==> src/rtl/clkphase_ctrl_if.sv <==
// Request channel into the phase controller: absolute target phase with valid/ready.
interface clkphase_ctrl_if;
  logic [5:0] set_phase;
  logic       set_valid;
  logic       set_ready;

  modport master (output set_phase, output set_valid, input  set_ready);
  modport slave  (input  set_phase, input  set_valid, output set_ready);
endinterface

==> src/rtl/clkphase_ctrl.sv <==
// Phase controller feeding the DTB clock generator's shift input; tracks absolute phase mod 64.
// Optional post-shift settle window enabled by defining CLKPHASE_SETTLE_EN.
module clkphase_ctrl #(
  parameter int unsigned SETTLE_CYCLES = 16
) (
  input  logic               clk_i,
  input  logic               rst_ni,
  input  logic [5:0]         clkdiv_i,
  clkphase_ctrl_if.slave     req_if,
  output logic               shift_o,
  output logic               busy_o,
  output logic               done_o,
  output logic [5:0]         cur_phase_o
);

  // One counter serves both the shift run (max 63) and the settle window.
  localparam int unsigned CNT_W = (SETTLE_CYCLES > 63) ? 8 : 6;

  localparam logic [1:0] ST_IDLE   = 2'd0;
  localparam logic [1:0] ST_SHIFT  = 2'd1;
  localparam logic [1:0] ST_FINISH = 2'd2;
`ifdef CLKPHASE_SETTLE_EN
  localparam logic [1:0]       ST_SETTLE = 2'd3;
  localparam logic [1:0]       ST_POST   = ST_SETTLE;
  localparam logic [CNT_W-1:0] POST_LD   = CNT_W'(SETTLE_CYCLES);
`else
  localparam logic [1:0]       ST_POST   = ST_FINISH;
  localparam logic [CNT_W-1:0] POST_LD   = '0;
`endif

  logic [1:0]       state_q, state_d;
  logic [CNT_W-1:0] cnt_q, cnt_d;
  logic [5:0]       cur_phase_q, cur_phase_d;
  logic             shift_q, busy_q, done_q, ready_q;

  logic [2:0]       k;
  logic [6:0]       mask_w;
  logic [5:0]       mask;
  logic [5:0]       steps;
  logic             accept;
  logic             unused_clkdiv;

  assign unused_clkdiv = ^clkdiv_i[5:3];

  // k = 5 covers the full 6-bit range; the wider intermediate avoids 2<<5 overflowing.
  assign k      = (clkdiv_i[2:0] > 3'd5) ? 3'd5 : clkdiv_i[2:0];
  assign mask_w = (7'd2 << k) - 7'd1;
  assign mask   = mask_w[5:0];
  assign steps  = (req_if.set_phase - cur_phase_q) & mask;
  assign accept = req_if.set_valid & ready_q;

  always_comb begin
    state_d     = state_q;
    cnt_d       = cnt_q;
    cur_phase_d = cur_phase_q;
    case (state_q)
      ST_IDLE: begin
        if (accept) begin
          if (steps != 6'd0) begin
            state_d = ST_SHIFT;
            cnt_d   = CNT_W'(steps);
          end else begin
            state_d = ST_POST;
            cnt_d   = POST_LD;
          end
        end
      end
      ST_SHIFT: begin
        cur_phase_d = cur_phase_q + 6'd1;
        cnt_d       = cnt_q - CNT_W'(1);
        if (cnt_q == CNT_W'(1)) begin
          state_d = ST_POST;
          cnt_d   = POST_LD;
        end
      end
`ifdef CLKPHASE_SETTLE_EN
      ST_SETTLE: begin
        cnt_d = cnt_q - CNT_W'(1);
        if (cnt_q == CNT_W'(1)) state_d = ST_FINISH;
      end
`endif
      ST_FINISH: state_d = ST_IDLE;
      default:   state_d = ST_IDLE;
    endcase
  end

  // Outputs are decoded from the next state so each one is a flop aligned with the state.
  always_ff @(posedge clk_i or negedge rst_ni) begin
    if (!rst_ni) begin
      state_q     <= ST_IDLE;
      cnt_q       <= '0;
      cur_phase_q <= 6'd0;
      shift_q     <= 1'b0;
      busy_q      <= 1'b0;
      done_q      <= 1'b0;
      ready_q     <= 1'b1;
    end else begin
      state_q     <= state_d;
      cnt_q       <= cnt_d;
      cur_phase_q <= cur_phase_d;
      shift_q     <= (state_d == ST_SHIFT);
      busy_q      <= (state_d != ST_IDLE);
      done_q      <= (state_d == ST_FINISH);
      ready_q     <= (state_d == ST_IDLE);
    end
  end

  assign req_if.set_ready = ready_q;
  assign shift_o          = shift_q;
  assign busy_o           = busy_q;
  assign done_o           = done_q;
  assign cur_phase_o      = cur_phase_q;

endmodule

==> src/flat_wrapper.sv <==
// flat-port wrapper written by rule: the top's interface ports become plain ports
module clkphase_ctrl_flat 
#(
  parameter int unsigned SETTLE_CYCLES = 16
)
  (clk_i, rst_ni, clkdiv_i, shift_o, busy_o, done_o, cur_phase_o, req_if_set_phase, req_if_set_valid, req_if_set_ready);
  clkphase_ctrl_if req_if_i ();
  input  logic clk_i;
  input  logic rst_ni;
  input  logic [5:0] clkdiv_i;
  output logic shift_o;
  output logic busy_o;
  output logic done_o;
  output logic [5:0] cur_phase_o;
  input wire logic [$bits(req_if_i.set_phase)-1:0] req_if_set_phase;
  input wire logic [$bits(req_if_i.set_valid)-1:0] req_if_set_valid;
  output wire logic [$bits(req_if_i.set_ready)-1:0] req_if_set_ready;
  assign req_if_i.set_phase = req_if_set_phase;
  assign req_if_i.set_valid = req_if_set_valid;
  assign req_if_set_ready = req_if_i.set_ready;
  clkphase_ctrl #(.SETTLE_CYCLES(SETTLE_CYCLES)) u_core (.clk_i(clk_i), .rst_ni(rst_ni), .clkdiv_i(clkdiv_i), .req_if(req_if_i), .shift_o(shift_o), .busy_o(busy_o), .done_o(done_o), .cur_phase_o(cur_phase_o));
endmodule
==> config.mk <==
export PLATFORM = asap7
export DESIGN_NAME = clkphase_ctrl_flat
export DESIGN_NICKNAME = d
export VERILOG_FILES = /design/src/rtl/clkphase_ctrl_if.sv /design/src/rtl/clkphase_ctrl.sv /design/src/flat_wrapper.sv
export SDC_FILE = /design/constraint.sdc
export NUM_CORES = 1
export LEC_CHECK = 0
export ABC_AREA = 1
export BUFFER_PORTS_ARGS = -buffer_cell BUFx2_ASAP7_75t_R
export CAP_MARGIN = 0
export CORE_MARGIN = 1.5
export CORE_UTILIZATION = 57
export CORNER = TC
export CTS_CLUSTER_DIAMETER = 20
export DETAILED_ROUTE_END_ITERATION = 10
export GPL_TIMING_DRIVEN = 1
export PLACE_DENSITY = 0.81
export SLEW_MARGIN = 20
export SYNTH_ARGS = -nofsm -noshare
export SYNTH_HDL_FRONTEND = slang
export SYNTH_SLANG_ARGS = --single-unit
==> constraint.sdc <==
# times in ps, capacitances in fF
create_clock -name clk_i -period 410 [get_ports clk_i]
set_input_delay 61.5 -clock clk_i [delete_from_list [all_inputs] [get_ports clk_i]]
set_output_delay 61.5 -clock clk_i [all_outputs]
set_load 10 [all_outputs]
==> impl_metrics.py, run 1 <==
metrics = {
    "critical_path": {
        "cp_cell_sequence": "FAx1 > INVx1 > NOR2x1 > INVx1 > AOI21x1 > OAI21x1 > NOR2x1 > NAND2x1 > OAI21x1",
        "slowest_stage": "DFFASRHQNx1",
        "r2r_slack_ps": 87,
        "crit_path_max_fanout": 8,
        "rr_endpoint": "u_core.done_o",
        "rr_worst_depth": 9,
        "critical_path_class": "register to register",
        "r2r-start": "u_core.cur_phase_o[1]",
        "critPathLaunchType": "register",
        "endpoint_kind": "register",
        "worstPathRequired_ps": 438,
        "crit_buf_inv": 2,
        "arrival_ps": 351,
        "cpPeakStageDelay_ps": 101,
        "path_delay_family": "flip-flops",
    },
    "yosys": {
        "yosys_warnings": 1,
        "ys_seq_elements": 16,
        "syn_area_um2": 20.5,
        "synthCells": 167,
        "yosysUniqueCellTypes": 31,
        "yosysTopAreaCell": "DFFASRHQNx1",
        "synth_top_area_share_pct": 29.6,
        "synth-seq-area-share_pct": 29.6,
        "synth.area.top_cells": "DFFASRHQNx1, XOR2x2, NOR2x1",
        "avgSynthCellArea_um2": 0.123,
    },
    "drt": {
        "drc": 0,
        "wire_per_inst_um": 1.39,
        "drtPass1Iterations": 2,
        "wl_um": 338,
        "num_vias": 1413,
        "ant_nets": 0,
        "drtIter0Drc": 24,
        "vias_per_cell": 5.79,
    },
    "layout": {
        "stdcell_area_um2": 23.8,
        "fillerInstances": 197,
        "post-route-util_pct": 70.6,
        "areaGrowthSynthToFinish_pct": 16.1,
        "nets": 219,
        "drive_above_1_share_pct": 25.7,
        "instances_no_fill": 244,
        "n_antenna_cell": 0,
    },
    "timing": {
        "clock_skew_ps": 4.98,
        "tns_ps": 0,
        "max_freq_mhz": 3090,
        "drv_slew": 0,
        "fin_crit_ps": 323,
        "worst_pin_slew_ps": 105,
        "whs_ps": 16.5,
        "rsz0062_at_grt": "no",
        "setup_viol": 0,
        "fin_crit_sh_pct": 78.9,
        "hold_viol": 0,
        "max_slew_margin_pct": 67.1,
        "setup_ws_ps": 86.7,
    },
    "placement": {
        "placed_cell_area_um2": 23.4,
        "hpwlAfterDp_um": 286,
        "io_buffer_count": 21,
        "place.gp.congestion": 0.505,
        "pre_cts_slack_ps": 81.5,
        "placed_cells": 240,
    },
    "floorplan": {
        "die_x_um": 9.00,
        "rows": 21,
        "coreArea_um2": 33.7,
        "die_area_um2": 80.9,
        "die_h_um": 9.00,
        "io_pins": 25,
        "start_util_pct": 60.9,
    },
    "clock_tree": {
        "cts_tree": "built",
        "htree_levels": 1,
        "clk_pin_slew_ps": 32,
        "cts_sinks": 16,
        "cts_resized": 0,
        "cts_setup_buffers": 0,
        "cts_buffers": 3,
        "insertion_delay_ps": 45,
        "cts_hold_buffers": 0,
        "root_buffer": "BUFx2",
        "cts_buffer_depth": 2,
    },
    "global_route": {
        "grt_max_degree": 17,
        "grt_pass1_wl_um": 589,
        "first_global_vias": 1436,
        "grt_overflow_total": 0,
        "track_usage_pct": 5.63,
    },
    "pwr": {
        "power_leakage_nw": 14.5,
        "power_uw": 452,
        "pwr_density_cell_nw_per_um2": 19000,
        "ir_drop_uv": 5950,
    },
    "job": {
        "cap_violations": 0,
    },
    "hold_path": {
        "min_path_type": "primary input to asynchronous set/reset pin",
    },
    "run_status": {
        "outcome": "finished clean",
    },
}
cell usage in the layout (no fill, tap or decap), drive strengths merged, types with 5 or more instances in the layout:
cell type,synthesis,routed
NAND2,17,17
DFFASRHQN,16,16
INV,36,36
TIEHI,1,16
BUF,5,25
OR3,5,5
OAI21,13,13
AOI21,13,13
NOR2,20,20
XOR2,10,10
AO21,6,6
layout make-up:
type,count,area (um2),share of cell area [%]
Inverter,36,1.66,6.99
Clock buffer,4,0.394,1.65
Tie cell,16,0.700,2.94
Sequential cell,16,6.07,25.5
Tap cell,42,1.22,5.15
Multi-Input combinational cell,109,12.2,51.3
Timing Repair Buffer,21,1.53,6.43
logic make-up after synthesis:
logic type	count (synthesis)	synth area share (%)
xor+xnor	13	10.2
fa+ha+maj	1	0.996
other cells	1	0.213
buf+inv	41	10.6
flops	16	29.6
simple gates	53	24.8
compound gates	42	23.7
flip-flops by register name, summed over array words and instances (netlist names):
register / count
u_core.req_if.set_ready: 1
u_core.busy_o: 1
u_core.cnt_q: 6
u_core.done_o: 1
u_core.shift_o: 1
u_core.cur_phase_o: 6
worst max-delay path by stage:
stage                                     start       endpoint  slack [ps]  depth (start not counted)
final                     u_core.cur_phase_o[1]  u_core.done_o          87                          9
after floorplan           u_core.cur_phase_o[0]  u_core.done_o         109                         11
after global placement    u_core.cur_phase_o[1]  u_core.done_o          85                          9
after CTS                 u_core.cur_phase_o[1]  u_core.done_o          85                          9
after detailed placement  u_core.cur_phase_o[1]  u_core.done_o          81                          9
after global routing      u_core.cur_phase_o[1]  u_core.done_o          69                          9
synthesized netlist by cell type:
library cell,count
OA211x2,1
OAI22x1,3
FAx1,1
INVx2,3
BUFx6f,1
BUFx2,1
AND3x1,4
NAND3x1,2
AND2x2,2
NOR2x1,18
NOR3x1,1
AND4x2,1
XNOR2x2,3
BUFx4f,1
OA21x2,3
OAI21x1,13
AO221x1,1
XOR2x2,10
DFFASRHQNx1,16
NOR2x2,2
INVx1,32
OR3x1,5
TIEHIx1,1
INVx4,1
AND4x1,1
AOI21x1,13
BUFx3,2
AO21x1,6
AOI22x1,2
NAND2x2,1
NAND2x1,16
power by group:
group	total [mW]	leakage [nW]	internal [mW]	switching, mW
clock network	0.0313	0.443	0.0157	0.0156
logic	0.309	11.3	0.117	0.192
registers	0.111	2.78	0.0798	0.0315
layer usage:
metal	global-route usage (%)	vias to the layer above	wire (um)	part of all wire [%]
M4	1.82	17	25	7.4
M1	-	576	-	-
M7	0	-	0	0
M5	2.27	0	18	5.3
M6	0	0	0	0
M2	10.6	763	115	34
M3	12.6	57	179	53
No activity file was read; power rests on OpenSTA's default activity.
==> run 2: changes to the inputs <==
Clock period 410 ps to 330 ps, I/O delays scaled along.
==> run 2 against run 1 <==
  * Register-to-register slack lost 61 ps
  * Final cell count grew 1.2%
  * Global-route usage grew 0.18 points
  * Sequential power grew 20%
  * Utilization grew 0.78 points
  * Total power grew 26%
  * Critical endpoint unchanged
==> impl_metrics.py, run 2 (synthesized netlist as in run 1, its figures left out) <==
metrics = {
    "critical_path": {
        "cp_cell_sequence": "NOR2x1 > INVx1 > FAx1 > INVx1 > NAND2x1 > AOI21x1 > NAND2x1 > AOI21x1 > NOR2x1 > NAND2x1 > OAI21x1",
        "slowest_stage": "DFFASRHQNx1",
        "endpoint_kind": "register",
        "worstPathRequired_ps": 356,
        "critical_path_class": "register to register",
        "r2r_slack_ps": 26,
        "crit_path_max_fanout": 5,
        "critPathLaunchType": "register",
        "cpPeakStageDelay_ps": 68,
        "arrival_ps": 330,
        "crit_top_cell": "NAND2x1",
    },
    "layout": {
        "post-route-util_pct": 71.4,
        "areaGrowthSynthToFinish_pct": 17.4,
        "instances_no_fill": 247,
        "drive_above_1_share_pct": 26.8,
        "layout_common_cells": "INVx1, BUFx2, NOR2x1",
        "fillerInstances": 189,
        "n_antenna_cell": 0,
        "final_common_cell": "INVx1",
        "nets": 222,
    },
    "drt": {
        "vias_per_cell": 5.76,
        "num_vias": 1422,
        "drtPass1Iterations": 2,
        "drc": 0,
        "ant_nets": 0,
        "wire_per_inst_um": 1.44,
        "drtIter0Drc": 9,
        "wl_um": 356,
    },
    "clock_tree": {
        "cts_buffer_depth": 2,
        "insertion_delay_ps": 44,
        "clk_pin_slew_ps": 30,
        "cts_sinks": 16,
        "cts_resized": 0,
        "root_buffer": "BUFx2",
        "cts_setup_buffers": 0,
        "cts_tree": "built",
        "htree_levels": 1,
        "cts_buffers": 3,
        "cts_hold_buffers": 0,
    },
    "placement": {
        "hpwlAfterDp_um": 304,
        "io_buffer_count": 21,
        "place.gp.congestion": 0.506,
        "placed_cells": 243,
    },
    "timing": {
        "drv_slew": 0,
        "tns_ps": 0,
        "fin_crit_ps": 304,
        "clock_skew_ps": 3.51,
        "worst_pin_slew_ps": 76.6,
        "max_slew_margin_pct": 76.0,
        "fin_crit_sh_pct": 92.2,
        "rsz0062_at_grt": "no",
        "max_freq_mhz": 3290,
        "setup_viol": 0,
        "whs_ps": 6.79,
        "hold_viol": 0,
    },
    "floorplan": {
        "coreArea_um2": 33.7,
        "die_area_um2": 80.9,
        "io_pins": 25,
        "rows": 21,
        "die_x_um": 9.00,
        "die_h_um": 9.00,
        "start_util_pct": 60.9,
    },
    "global_route": {
        "first_global_vias": 1418,
        "grt_max_degree": 17,
        "grt_pass1_wl_um": 603,
        "grt_overflow_total": 0,
        "track_usage_pct": 5.82,
    },
    "pwr": {
        "power_leakage_nw": 14.8,
        "pwr_density_cell_nw_per_um2": 23700,
        "ir_drop_uv": 7210,
    },
    "job": {
        "cap_violations": 0,
    },
    "run_status": {
        "outcome": "finished clean",
    },
    "hold_path": {
        "min_path_type": "primary input to asynchronous set/reset pin",
    },
}
==> run 2: cell types whose count changed in the layout (fill, tap and decap cells not counted), sizes merged <==
cell / delta
BUF: +3
==> run 2: worst max-delay path, delay by kind of cell, from the launching register on <==
kind	cells	cell delay, ps
simple gates	5	88
flops	1	68
buf+inv	2	54
fa+ha+maj	1	31
compound gates	3	43
==> run 2: power by group <==
group | switching, mW | internal [mW]
combinational | 0.247 | 0.153
clock | 0.0188 | 0.0195
sequential | 0.0335 | 0.0991
==> run 2: area by class of cell <==
| cell class | instances | area (um2) | area share [%] |
|---|---|---|---|
| tie cells | 16 | 0.700 | 2.91 |
| multi-input cells | 109 | 12.2 | 50.8 |
| well taps | 42 | 1.22 | 5.09 |
| repair buffers | 24 | 1.79 | 7.45 |
| clock buffers | 4 | 0.394 | 1.64 |
| inverters | 36 | 1.66 | 6.91 |
| flip-flops and latches | 16 | 6.07 | 25.2 |
==> run 2: routing by layer <==
layer | vias to the layer above | share of wire, % | wire length, um | GRT usage [%]
M7 | - | 0 | 0 | 0
M6 | 0 | 0 | 0 | 0
M5 | 0 | 5.3 | 19 | 2.16
M4 | 18 | 6.2 | 22 | 1.93
M3 | 52 | 55 | 196 | 13.4
M2 | 770 | 33 | 117 | 10.6
M1 | 582 | - | - | -
==> run 2: worst paths after layout <==
check	start	to	cells past startpoint
min reg2reg	u_core.cnt_q[4]	u_core.cnt_q[4]	1
max	u_core.cur_phase_o[0]	u_core.done_o	11
max in group asynchronous	rst_ni	u_core.req_if.set_ready	1
max reg2reg	u_core.cur_phase_o[0]	u_core.done_o	11
min	rst_ni	u_core.cnt_q[1]	1
min in group clk_i	req_if_set_valid	u_core.shift_o	4
==> run 2: metrics by stage <==
step	power (mW)	setup WS [ps]	instance area, um2
floorplan	0.490	28.6	21.2
finish	0.570	25.7	24.1
global placement	0.529	22.2	23.7
detailed placement	0.536	18.0	23.7
CTS	0.573	24.9	24.1
global route	0.592	12.1	24.1
